==> config.mk <==
export PLATFORM = ihp-sg13g2
export DESIGN_NAME = softmax_exp_sched
export DESIGN_NICKNAME = d
export VERILOG_FILES = /design/src/rtl/softmax_pkg.sv /design/src/rtl/softmax_vec_buf.sv /design/src/rtl/softmax_exp_sched.sv
export SDC_FILE = /design/constraint.sdc
export NUM_CORES = 1
export LEC_CHECK = 0
export ABC_CLOCK_PERIOD_IN_PS = 3530
export CAP_MARGIN = 10
export CORE_MARGIN = 24
export CORE_UTILIZATION = 64
export CTS_CLUSTER_DIAMETER = 200
export DETAILED_ROUTE_END_ITERATION = 10
export DONT_BUFFER_PORTS = 1
export PLACE_DENSITY_LB_ADDON = 0.12
export RECOVER_POWER = 25
export SYNTH_ARGS = -nofsm -noshare
export SYNTH_HDL_FRONTEND = slang
export SYNTH_SLANG_ARGS = --single-unit
==> constraint.sdc <==
create_clock -name clock_i -period 3.53 [get_ports clock_i]
set_clock_uncertainty 0.1 [all_clocks]
set_input_delay 0.706 -clock clock_i [delete_from_list [all_inputs] [get_ports clock_i]]
set_output_delay 0.706 -clock clock_i [all_outputs]
set_load 0.05 [all_outputs]
==> src/rtl/softmax_pkg.sv <==
// Shared constants and state encoding for the softmax exp scheduler.
// DATA_W/VEC_LEN here are the defaults the block parameters pick up.
package softmax_pkg;
  localparam int SM_DATA_W  = 16;
  localparam int SM_VEC_LEN = 10;

  typedef enum logic [2:0] {
    S_IDLE,
    S_LOAD,
    S_ISSUE,
    S_WAIT,
    S_DRAIN,
    S_DONE
  } state_t;

  // Most negative exp argument magnitude: symmetric range, never the min code.
  function automatic int arg_sat_lim(input int w);
    return (1 << (w - 1)) - 1;
  endfunction

  localparam int SM_ARG_LIM = arg_sat_lim(SM_DATA_W);
endpackage

==> src/rtl/softmax_vec_buf.sv <==
// Element buffer: one synchronous write port, one asynchronous read port.
module softmax_vec_buf
  import softmax_pkg::*;
#(
  parameter int DEPTH = SM_VEC_LEN,
  parameter int W     = SM_DATA_W,
  localparam int AW   = $clog2(DEPTH)
) (
  input  logic          clk,
  input  logic          we,
  input  logic [AW-1:0] waddr,
  input  logic [W-1:0]  wdata,
  input  logic [AW-1:0] raddr,
  output logic [W-1:0]  rdata
);
  logic [W-1:0] mem [DEPTH];

  always_ff @(posedge clk) begin
    if (we) mem[waddr] <= wdata;
  end

  assign rdata = mem[raddr];
endmodule

==> src/rtl/softmax_exp_sched.sv <==
// Softmax exp scheduler: loads a vector, tracks its max, sends (x - max)
// to an external exp unit one element at a time, then streams results out.
module softmax_exp_sched
  import softmax_pkg::*;
#(
  parameter int DATA_W  = SM_DATA_W,
  parameter int VEC_LEN = SM_VEC_LEN,
  parameter int SUM_W   = DATA_W + 4
) (
  input  logic              clock_i,
  input  logic              reset_i,
  input  logic              start_i,
  input  logic [3:0]        len_i,
  input  logic [DATA_W-1:0] in_data_i,
  input  logic              in_valid_i,
  output logic              in_ready_o,
  output logic [DATA_W-1:0] exp_arg_o,
  output logic              exp_req_o,
  input  logic [DATA_W-1:0] exp_res_i,
  input  logic              exp_res_valid_i,
  output logic [DATA_W-1:0] out_data_o,
  output logic              out_valid_o,
  input  logic              out_ready_i,
  output logic [SUM_W-1:0]  out_sum_o,
  output logic              busy_o,
  output logic              done_o
);
  localparam int IDX_W = $clog2(VEC_LEN);
  localparam logic signed [DATA_W:0] ARG_MIN = (DATA_W + 1)'(-arg_sat_lim(DATA_W));

  state_t                   state, state_nxt;
  logic [IDX_W-1:0]         cnt, len_m1, len_m1_in;
  logic signed [DATA_W-1:0] max_val;
  logic [SUM_W-1:0]         acc;
  logic [SUM_W:0]           acc_sum;
  logic [DATA_W-1:0]        rd_data, wr_data, arg_sat;
  logic signed [DATA_W:0]   diff;
  logic                     wr_en, last;

  // One index serves load, issue/writeback and drain; phases never overlap.
  softmax_vec_buf #(.DEPTH(VEC_LEN), .W(DATA_W)) u_buf (
    .clk   (clock_i),
    .we    (wr_en),
    .waddr (cnt),
    .wdata (wr_data),
    .raddr (cnt),
    .rdata (rd_data)
  );

  always_comb begin
    int l;
    l = int'(len_i);
    if (l == 0) l = 1;
    if (l > VEC_LEN) l = VEC_LEN;
    len_m1_in = IDX_W'(l - 1);
  end

  assign last    = (cnt == len_m1);
  assign wr_en   = (state == S_LOAD && in_valid_i) || (state == S_WAIT && exp_res_valid_i);
  assign wr_data = (state == S_LOAD) ? in_data_i : exp_res_i;
  assign acc_sum = {1'b0, acc} + (SUM_W + 1)'(exp_res_i);

  // x - max is never positive; only the lower bound needs clamping.
  always_comb begin
    diff    = $signed({rd_data[DATA_W-1], rd_data}) - $signed({max_val[DATA_W-1], max_val});
    arg_sat = (diff < ARG_MIN) ? DATA_W'(ARG_MIN) : diff[DATA_W-1:0];
  end

  always_ff @(posedge clock_i) begin
    if (reset_i) begin
      state   <= S_IDLE;
      cnt     <= '0;
      len_m1  <= '0;
      max_val <= '0;
      acc     <= '0;
    end else begin
      state <= state_nxt;
      case (state)
        S_IDLE: if (start_i) begin
          len_m1 <= len_m1_in;
          cnt    <= '0;
          acc    <= '0;
        end
        S_LOAD: if (in_valid_i) begin
          if (cnt == '0 || $signed(in_data_i) > max_val) max_val <= in_data_i;
          cnt <= last ? '0 : cnt + 1'b1;
        end
        S_WAIT: if (exp_res_valid_i) begin
          acc <= acc_sum[SUM_W] ? '1 : acc_sum[SUM_W-1:0];
          cnt <= last ? '0 : cnt + 1'b1;
        end
        S_DRAIN: if (out_ready_i) cnt <= last ? '0 : cnt + 1'b1;
        default: ;
      endcase
    end
  end

  always_comb begin
    state_nxt = state;
    case (state)
      S_IDLE:  if (start_i) state_nxt = S_LOAD;
      S_LOAD:  if (in_valid_i && last) state_nxt = S_ISSUE;
      S_ISSUE: state_nxt = S_WAIT;
      S_WAIT:  if (exp_res_valid_i) state_nxt = last ? S_DRAIN : S_ISSUE;
      S_DRAIN: if (out_ready_i && last) state_nxt = S_DONE;
      S_DONE:  state_nxt = S_IDLE;
      default: state_nxt = S_IDLE;
    endcase
  end

  always_comb begin
    in_ready_o  = (state == S_LOAD);
    exp_req_o   = (state == S_ISSUE);
    exp_arg_o   = (state == S_ISSUE) ? arg_sat : '0;
    out_valid_o = (state == S_DRAIN);
    out_data_o  = (state == S_DRAIN) ? rd_data : '0;
    out_sum_o   = acc;
    busy_o      = (state != S_IDLE);
    done_o      = (state == S_DONE);
  end
endmodule

=== Yosys cells after proc, flatten, opt, wreduce, memory -nomap -nowiden ===
Memories as Yosys holds them, arrays and structs flattened. A register that Yosys moved wholly into a read port is not among the register bits.
Index checks and enable logic that the tools add are counted.

* Register bits: 47
* Bits in writable memories: 160
* Logic and storage cells: 68
* Memories kept: 1

{| class="wikitable"
|+ Memories
! name !! words !! bits a word !! rd ports !! clocked after memory_dff !! write ports !! line !! source
|-
| u_buf.mem || 10 || 16 || 1 || 1 || 1 || softmax_vec_buf.sv:16 || <nowiki>logic [W-1:0] mem [DEPTH];</nowiki>
|}

* Add/subtract/negate cells: 4
* $lt $le $gt $ge: 3
* Equal/unequal tests: 12
* Muxes and demuxes: 26
* Reductions and logical operators: 17

{| class="wikitable"
|+ Operators by type and width
! cell !! number
|-
| 16-bit 2-to-1 mux || 4
|-
| 20-bit 2-to-1 mux || 3
|-
| 20-bit case mux with 2 select lines || 1
|-
| 4-bit 2-to-1 mux || 9
|-
| 32-bit by 5-bit > comparator with 1-bit output (second input constant) || 1
|-
| 20-bit by 16-bit adder with 21-bit output || 1
|-
| 17-bit by 16-bit less-than comparator with 1-bit output (second input constant) || 1
|-
| 16-bit by 16-bit subtractor with 17-bit output || 1
|-
| 16-bit > comparator || 1
|-
| 4-bit case mux with 4 select lines || 1
|-
| 3-bit 2-to-1 mux || 5
|-
| 3-bit case mux with 5 select lines || 1
|-
| 4-bit zero test || 2
|-
| 3-bit by 2-bit == test with 1-bit output (second input constant) || 2
|-
| 3-bit == test (second input constant) || 2
|-
| 2-bit by 1-bit != test with 1-bit output (second input constant) || 3
|-
| 2-bit != test (second input constant) || 3
|-
| 3-bit AND reduction || 2
|-
| 5-bit AND reduction || 1
|-
| 4-bit by 1-bit adder with 4-bit output (second input constant) || 1
|-
| 4-bit == test || 1
|-
| 1-bit logical AND || 4
|-
| 4-bit AND reduction || 1
|-
| 4-bit nonzero test || 1
|-
| other kinds (8) || 10
|}

=== Logic depth before layout (Yosys ltp) ===
Gate-level depths: netlist of run 1.

* Depth after elaboration: 6
* Mapped depth: 17
* Gate-level depth less buffers: 11

=== Cells and area by module ===
A second synthesis of run 1 with hierarchy kept.

* Cell total of the unflattened synthesis: 1171
* Area, all modules: 22710.5 sq um

{| class="wikitable"
|+ By module, submodules not included
! module !! instances !! cells each !! area each (sq um) !! sequential area each (sq um)
|-
| softmax_vec_buf || 1 || 501 || 14085.2 || 7838.2
|-
| softmax_exp_sched || 1 || 670 || 8625.3 || 2302.5
|}

=== Least setup slack after synthesis of run 1 ===
OpenSTA, ideal clock, no wires.

* Kind: reg-to-output
* From: reg with a tool-made name
* To: out exp_arg_o[0]
* Arrival time: 2228 ps
* Data required time: 2724 ps
* Setup slack: 496 ps
* Stages on the path, launching flop included: 17
* Path through: dfrbpq_1 -> buf_8 -> buf_16 -> mux2_1 -> mux4_1 -> a21o_1 -> buf_1 -> nor2_2 -> and3_1 -> buf_2 -> nand4_1 -> buf_2 -> a21o_1 -> a21o_1 -> nor4_1 -> a21oi_1 -> a21oi_1

{| class="wikitable"
|+ RTL lines
! item !! line !! source
|-
| end, declared || softmax_exp_sched.sv:17 || <nowiki>output logic [DATA_W-1:0] exp_arg_o,</nowiki>
|}

==> flow_metrics.tcl, run 1 <==
set metrics [dict create \
    timing.final.crit_share_pct 102 \
    dp_cells 1749 \
    synth_top_area_cell "dfrbpq_1" \
    cts_tree "built" \
    syn2layout_area_growth_pct 15.9 \
    drv_fanout 0 \
    syn_area_um2 23900 \
    synth.area.top_cells "dfrbpq_1 (43%), a21oi_1 (6.4%), mux2_1 (5.7%)" \
    max_cap_violations 0 \
    violations "setup timing" \
    fill_cells 1578 \
    cp.required_ns 2.72 \
    die_x_um 241 \
    drv_slew 0 \
    ys_warn_count 1 \
    grt_setup_unrepaired "yes" \
    seq_area_frac_synth_pct 43.3 \
    synth_top_area_share_pct 43.3 \
    io_buffers 0 \
    cts_max_path_buffers 3 \
    drt_iter0_markers 894 \
    ff2ff_setup_slack_ns 0.78 \
    ant_nets 0 \
    place.gp.congestion 0.522 \
    p_leak_nw 728 \
    initial_core_util_pct 65.4 \
    cts_buffers 32 \
    max_stage_delay_ns 0.34 \
    grtUsageTotal_pct 11.5 \
    synth_ff_type "dfrbpq_1" \
    instances_no_fill 1858 \
    grt_max_degree 36 \
    crit_chain "buf_8 > buf_1 > mux2_1 > mux4_1 > a21o_1 > a221oi_1 > buf_2 > o21ai_1 > nand4_1 > buf_2 > nand3_1 > nand3b_1 > nor4_2 > a21oi_2 > a21oi_2 > buf_8" \
    crit_fanout 8 \
    rows 50 \
    grt_pass1_vias 11528 \
    viasPerCell 6.43 \
    synth_cell_types 40 \
    avgSynthCellArea_um2 15.5 \
    tightest_slew_ns 0.510 \
    setup_viol_count_final 2 \
    critical_path_class "reg -> out" \
    drive_gt1_share_pct 7.80 \
    drt_wl_total_um 52000 \
    setup_tns_ns -0.0693 \
    dr.pass1.iters 5 \
    gr-total-overflow 0 \
    crit_path_top_delay_cell "nand4_1" \
    wire_per_inst_um 28.0 \
    grt_antenna_before_repair 0 \
    fin_ws_ns -0.0641 \
    period_needed_ns 3.59 \
    nWellTaps 0 \
    outcome "complete, but fails checks" \
    start_kind "flip-flop" \
    hp-class "reg -> reg" \
    max_freq_mhz 278 \
    die-area_um2 58100 \
    mostFrequentLayoutCells "tiehi (211), dfrbpq_1 (208), nor2_1 (175)" \
    root_buffer "buf_8" \
    hpwl_um 40500 \
    endpoint_kind "primary output" \
    rr_endpoint "out_sum_o[13]$_SDFFE_PP0P_" \
    fp.coreArea_um2 36500 \
    crit_path_end "exp_arg_o[0]" \
    vias 11948 \
    grt_pass1_wl_um 78800 \
    diodes 0 \
    irDropWorstVdd_mv 6.12 \
    layout_commonest_cell "tiehi" \
    cts-htree-levels 2 \
    timing.slew.headroom_pct 79.7 \
    synthCells 1536 \
    reg2reg_from "out_sum_o[1]$_SDFFE_PP0P_" \
    final_nets 1900 \
    ys_ff_latch 211 \
    arrival_ns 2.79 \
    dp_slack_ns -0.0896 \
    clk_pin_slew_ns 0.03 \
    io_pins 99 \
    hold_violations 0 \
    drc_errors 0 \
    pwr_density_cell_nw_per_um2 314 \
    clock_latency_ns 0.30 \
    die_h_um 241 \
    clock_sinks 211 \
    reg2regPathDepth 12 \
]
-- synth_stat cells, types with 15 or more instances --
cell and instances:
nor2b_1 43, mux2_1 75, nand2b_1 25, a21oi_1 169
nand2_1 149, xor2_1 18, inv_1 34, nand3_1 30
o21ai_1 136, xnor2_1 29, a221oi_1 48, nor3_1 25
or2_1 16, a22oi_1 26, nor4_1 15, and2_1 37
nor2_1 175, a21oi_2 17, dfrbpq_1 211, a21o_1 43
buf_1 113
-- power breakdown --
group	total (mW)	internal, mW	switching (mW)
registers	3.69	3.56	0.122
clock network	2.00	1.29	0.705
logic	3.00	1.19	1.81
total	8.68	6.05	2.64
-- routing by layer --
| layer | GRT usage [%] | routed length, um | vias up |
|---|---|---|---|
| Metal1 | - | - | 5944 |
| Metal2 | 27.9 | 25600 | 5533 |
| Metal3 | 18.5 | 23300 | 469 |
| Metal4 | 0.538 | 3060 | 2 |
| Metal5 | 0 | 20 | - |
-- critical path, delay by kind of cell, from the launching register on --
kind	cells	cell delay, ns
and+or+nand+nor	4	0.75
DFF	1	0.20
AOI/OAI and AO/OA	5	0.59
muxes	2	0.37
buffers and inverters	5	0.58
-- state kept, by name, indices dropped and copies added (netlist names), named ones only --
signal and flops:
cnt 4, len_m1 4, max_val 16, out_sum_o 20
state 3, u_buf.mem 160
-- area by class of cell --
cell class	count	area, um^2	share of cell area, %
multi-input cells	1142	12000	43.3
flip-flops and latches	211	10300	37.4
repair buffers	224	2180	7.87
tie cells	211	1530	5.54
clock buffers	34	1430	5.18
inverters	36	210	0.761
-- what timing repair did --
item,in CTS,in global routing
pin swaps,13,45
setup buffers,40,39
setup endpoints to repair,16,16
resized for setup,23,31
hold buffers,0,0
-- metrics by stage --
stage / hold WS (ns) / util, % / total power, mW / area, um^2
after floorplan: 0.162 / - / 5.65 / 25400
after global placement: 0.171 / 69.5 / 6.25 / 25400
after detailed placement: 0.178 / 69.5 / 6.30 / 25400
after CTS: 0.186 / 74.6 / 8.44 / 27200
after global routing: 0.197 / 75.8 / 9.04 / 27700
final: 0.182 / 75.8 / 8.68 / 27700
-- worst min path at each step --
stage | startpoint | to | slack (ns) | cells after the start
after CTS | u_buf.mem[7][9]$_DFFE_PP_ | u_buf.mem[7][9]$_DFFE_PP_ | 0.19 | 2
after detailed placement | u_buf.mem[2][4]$_DFFE_PP_ | u_buf.mem[2][4]$_DFFE_PP_ | 0.18 | 2
after global placement | u_buf.mem[0][3]$_DFFE_PP_ | u_buf.mem[0][3]$_DFFE_PP_ | 0.17 | 2
after floorplan | u_buf.mem[6][9]$_DFFE_PP_ | u_buf.mem[6][9]$_DFFE_PP_ | 0.16 | 2
final | u_buf.mem[7][9]$_DFFE_PP_ | u_buf.mem[7][9]$_DFFE_PP_ | 0.18 | 2
after global routing | u_buf.mem[2][4]$_DFFE_PP_ | u_buf.mem[2][4]$_DFFE_PP_ | 0.20 | 2
-- cells by family after synthesis --
logic type / synth area share [%]
AND/OR/NAND/NOR: 19.9
other: 0.0304
AO/OA/AOI/OAI: 19.0
multiplexers: 7.94
flip-flops: 43.3
XOR/XNOR: 2.86
buffers and inverters: 6.90
(Power assumes the default switching activity.)
==> inputs of run 2 (changes only) <==
BUFFER_PORTS_ARGS = -buffer_cell sg13g2_buf_2   (was not set)
CELL_PAD_IN_SITES_DETAIL_PLACEMENT = 2   (was not set)
CELL_PAD_IN_SITES_GLOBAL_PLACEMENT = 2   (was not set)
CORE_ASPECT_RATIO = 1.25   (was not set)
CORE_UTILIZATION = 41   (was 64)
DONT_BUFFER_PORTS = not set   (was 1)
==> flow_metrics.tcl, run 2 (same netlist as run 1, synthesis figures left out) <==
set metrics [dict create \
    violations "setup timing" \
    die-area_um2 83800 \
    tightest_slew_ns 0.823 \
    hpwl_um 51800 \
    grt_pass1_vias 13015 \
    largest_reg_flops 160 \
    grtUsageTotal_pct 10.1 \
    drv_fanout 0 \
    root_buffer "buf_8" \
    arrival_ns 2.78 \
    wire_per_inst_um 33.7 \
    ant_nets 0 \
    viasPerCell 6.26 \
    fp.coreArea_um2 57000 \
    max_cap_violations 0 \
    reg2reg_from "state[1]$_SDFFE_PP0P_" \
    outcome "complete, but fails checks" \
    p_leak_nw 1890 \
    whs_ns 0.187 \
    pwr_density_cell_nw_per_um2 315 \
    cp.required_ns 2.72 \
    gr-total-overflow 0 \
    vias 12225 \
    die_x_um 264 \
    hold_violations 0 \
    worstHoldStart "u_buf.mem[0][7]$_DFFE_PP_" \
    initial_core_util_pct 41.9 \
    rows 70 \
    irDropWorstVdd_mv 9.10 \
    drive_gt1_share_pct 10.5 \
    layout_commonest_cell "tiehi" \
    max_freq_mhz 279 \
    cts_max_path_buffers 3 \
    nWellTaps 0 \
    place.gp.congestion 0.507 \
    cts_tree "built" \
    grt_antenna_before_repair 0 \
    crit_fanout 7 \
    die_h_um 318 \
    critical_path_class "reg -> out" \
    clock_sinks 211 \
    hp-class "reg -> reg" \
    period_needed_ns 3.59 \
    start_kind "flip-flop" \
    grt_setup_unrepaired "yes" \
    largest_register "u_buf.mem" \
    setup_viol_count_final 1 \
    drc_errors 0 \
    dp_slack_ns 0.00230 \
    grt_max_degree 9 \
    io_buffers 98 \
    clk_pin_slew_ns 0.03 \
    setup_tns_ns -0.0555 \
    dp_cells 1851 \
    timing.final.crit_share_pct 102 \
    endpoint_kind "primary output" \
    hold_buffers 0 \
    fill_cells 3692 \
    grt_pass1_wl_um 98200 \
    clock_latency_ns 0.31 \
    instances_no_fill 1954 \
    diodes 0 \
    final_nets 1996 \
    postPlaceCellArea_um2 26000 \
    drv_slew 0 \
    syn2layout_area_growth_pct 19.0 \
    drt_wl_total_um 65800 \
    cts_buffers 32 \
    design_area_um2 28400 \
    drt_iter0_markers 641 \
    cts-htree-levels 2 \
    dr.pass1.iters 4 \
    timing.slew.headroom_pct 67.2 \
    mostFrequentLayoutCells "tiehi (211), dfrbpq_1 (209), buf_1 (207)" \
    fin_ws_ns -0.0555 \
    io_pins 99 \
]
==> run 2: changes by cell type in the layout (fill, tap and decap cells not counted), sizes merged <==
cell | before | now
buf | 258 | 354
==> run 2: worst paths after layout <==
check / cells after the start / end / slack [ns]
worst max-delay path: 16 / exp_arg_o[0] / -0.06
worst min-delay path: 2 / u_buf.mem[0][7]$_DFFE_PP_ / 0.19
worst max register to register: 10 / u_buf.mem[4][1]$_DFFE_PP_ / 0.76
worst min register to register: 2 / u_buf.mem[0][7]$_DFFE_PP_ / 0.19
==> run 2: repair_timing <==
item / in CTS / in global routing
gates resized for setup: 25 / 49
pin swaps: 27 / 36
setup buffers: 43 / 26
setup endpoints to repair: 16 / 16
==> run 2: layout make-up <==
cell class                      count  area, um^2  area share [%]
Inverter                           36         212           0.747
Timing Repair Buffer              320        2920            10.3
Tie cell                          211        1530            5.39
Clock buffer                       34        1430            5.05
Sequential cell                   211       10300            36.4
Multi-Input combinational cell   1142       12000            42.1
==> run 2: power breakdown <==
| group | internal [mW] | switching (mW) |
|---|---|---|
| combinational | 1.20 | 2.06 |
| clock | 1.29 | 0.719 |
| sequential | 3.56 | 0.122 |
| total | 6.06 | 2.90 |
==> run 2: layer usage <==
| metal | GRT usage (%) | routed length, um | vias up |
|---|---|---|---|
| Metal5 | 0 | 0 | - |
| Metal4 | 0.219 | 1730 | 0 |
| Metal3 | 15.0 | 26800 | 200 |
| Metal2 | 26.4 | 37200 | 5874 |
| Metal1 | - | - | 6151 |
==> run 2: worst max-delay path, stage by stage, from the launching register on <==
cell and delay [ns]:
dfrbpq_2 0.20, buf_8 0.10, buf_16 0.08, mux2_1 0.15, mux4_1 0.28, a21o_1 0.15
buf_1 0.09, nor2_1 0.14, o21ai_1 0.14, buf_1 0.13, a221oi_1 0.16, a221oi_1 0.18
a21o_1 0.17, nor4_2 0.19, a21oi_2 0.11, a21oi_2 0.09, buf_8 0.12
==> run 2: metrics by stage <==
step                utilization (%)  power, mW
detailed placement             45.6       6.54
finish                         49.8       8.95
floorplan                         -       5.65
global route                   49.8       9.39
global placement               45.6       6.47
CTS                            49.1       8.73
==> inputs of run 3 (changes only) <==
ABC_AREA = 1   (was not set)
CORE_UTILIZATION = 40   (was 41)
SETUP_SLACK_MARGIN = 0.02   (was not set)
==> flow_metrics.tcl, run 3 <==
set metrics [dict create \
    cts-htree-levels 2 \
    p_leak_nw 1860 \
    drive_gt1_share_pct 13.6 \
    tightest_slew_ns 0.841 \
    synth_ff_type "dfrbpq_1" \
    grt_max_degree 9 \
    use_metal2_pct 24.4 \
    ant_nets 0 \
    place.gp.congestion 0.513 \
    synth_top_area_cell "dfrbpq_1" \
    grt_setup_unrepaired "yes" \
    drv_slew 0 \
    finalPower_mw 9.97 \
    mostFrequentLayoutCells "nand2_1 (292), tiehi (211), dfrbpq_1 (208)" \
    initial_core_util_pct 40.7 \
    fp.coreArea_um2 55300 \
    yosys.area_share.simple_pct 23.1 \
    viasPerCell 5.54 \
    ys_warn_count 1 \
    die-area_um2 81600 \
    vias 10576 \
    postLayoutCoreUtil_pct 49.0 \
    irDropWorstVdd_mv 7.35 \
    fill_cells 3624 \
    seq_area_frac_synth_pct 45.9 \
    grt_antenna_before_repair 0 \
    die_x_um 260 \
    io_buffers 98 \
    crit_family "simple AND/OR/NAND/NOR gates" \
    synth.area.top_cells "dfrbpq_1 (46%), mux2_1 (10%), nand2_1 (9.8%)" \
    max_stage_delay_ns 0.25 \
    use_metal3_pct 13.1 \
    cts_tree "built" \
    clk_pin_slew_ns 0.03 \
    crit_fanout 8 \
    final_nets 1951 \
    avgSynthCellArea_um2 15.5 \
    max_cap_violations 0 \
    drc_errors 0 \
    cp.required_ns 2.72 \
    syn_area_um2 22500 \
    violations "setup timing" \
    setup_viol_count_final 16 \
    synth_top_area_share_pct 45.9 \
    drt_wl_total_um 56700 \
    hpwl_um 44400 \
    period_needed_ns 3.87 \
    fin_ws_ns -0.336 \
    hold_violations 0 \
    gr-total-overflow 0 \
    crit_path_top_delay_cell "dfrbpq_2" \
    outcome "complete, but fails checks" \
    syn2layout_area_growth_pct 20.3 \
    grt_busiest_layer "Metal2" \
    synthCells 1452 \
    yosys.area_share.xor_xnor_pct 2.00 \
    clock_latency_ns 0.32 \
    drv_fanout 0 \
    clock_sinks 211 \
    largest_reg_flops 160 \
    metal4_usage_pct 0.317 \
    largest_register "u_buf.mem" \
    rows 69 \
    muxShareOfSynthArea_pct 10.3 \
    critical_path_class "reg -> out" \
    start_kind "flip-flop" \
    max_freq_mhz 259 \
    path_buf_inv 11 \
    dr.pass1.iters 5 \
    timing.slew.headroom_pct 66.5 \
    cts_max_path_buffers 3 \
    diodes 0 \
    synth_cell_types 35 \
    arrival_ns 3.06 \
    root_buffer "buf_8" \
    layout_commonest_cell "nand2_1" \
    design_area_um2 27100 \
    drt_iter0_markers 470 \
    synth-compound-area-share_pct 9.58 \
    wire_per_inst_um 29.7 \
    synth_commonest_cells "nand2_1 (304), dfrbpq_1 (211), mux2_1 (128)" \
    pwr_density_cell_nw_per_um2 367 \
    synth_comb_area_leader "simple AND/OR/NAND/NOR gates" \
    ys_ff_latch 211 \
    die_h_um 313 \
    synth.most_common_cell "nand2_1" \
    nWellTaps 0 \
    grt_pass1_vias 11782 \
    io_pins 99 \
    postPlaceCellArea_um2 24900 \
    cts_buffers 32 \
    endpoint_kind "primary output" \
    grtUsageTotal_pct 9.13 \
    grt_pass1_wl_um 86600 \
    hp-class "reg -> reg" \
    timing.final.crit_share_pct 110 \
]
[run 3: per-stage QoR]
stage / worst slack (ns) / TNS [ns] / std cells / hold slack (ns)
2_1_floorplan: 0.453 / 0 / 1662 / 0.180
3_3_place_gp: -0.0668 / -0.207 / 1832 / 0.190
3_5_place_dp: -0.144 / -1.13 / 1832 / 0.197
4_1_cts: -0.204 / -2.79 / 1893 / 0.207
5_1_grt: -0.543 / -7.88 / 1909 / 0.225
6_report: -0.336 / -4.14 / 1909 / 0.204
[run 3: logic make-up after synthesis]
family	after synthesis
and+or+nand+nor	633
AOI/OAI and AO/OA	225
buffers and inverters	223
DFF	211
muxes	128
xor gates and xnor gates	31
other	1
[run 3: path summary, 6_finish.rpt]
path	from	end	slack, ns	depth (start not counted)
hold / removal	u_buf.mem[8][13]$_DFFE_PP_	u_buf.mem[8][13]$_DFFE_PP_	0.20	2
setup / recovery	flip-flop	exp_arg_o[13]	-0.34	31
setup reg to reg	state[0]$_SDFFE_PP0P_	u_buf.mem[4][4]$_DFFE_PP_	0.84	10
hold reg to reg	u_buf.mem[8][13]$_DFFE_PP_	u_buf.mem[8][13]$_DFFE_PP_	0.20	2
[run 3: report_power, final]
part           switching [mW]  internal (mW)
combinational            2.35           1.56
sequential              0.190           3.85
clock                   0.726           1.29
[run 3: metal layers]
layer | wire (um) | vias to the layer above
Metal1 | - | 5607
Metal2 | 33200 | 4845
Metal3 | 22200 | 124
Metal4 | 1330 | 0
Metal5 | 0 | -
[run 3: tightest hold or removal path, stage by stage (launching register included)]
cell	delay (ns)
dfrbpq_1	0.17
inv_1	0.04
o21ai_1	0.06
[run 3: layout make-up]
type | instances | area [um^2] | share of cell area (%)
flip-flops and latches | 211 | 10300 | 38.1
multi-input cells | 1017 | 10200 | 37.7
repair buffers | 302 | 2830 | 10.4
tie cells | 211 | 1530 | 5.65
clock buffers | 34 | 1430 | 5.28
inverters | 134 | 760 | 2.80
[run 3: timing repair]
| action | 4_1_cts | 5_1_grt |
|---|---|---|
| pin swaps | 26 | 20 |
| hold buffers | 0 | 0 |
| setup endpoints to repair | 16 | 16 |
| gates resized for setup | 73 | 13 |
| setup buffers | 28 | 16 |
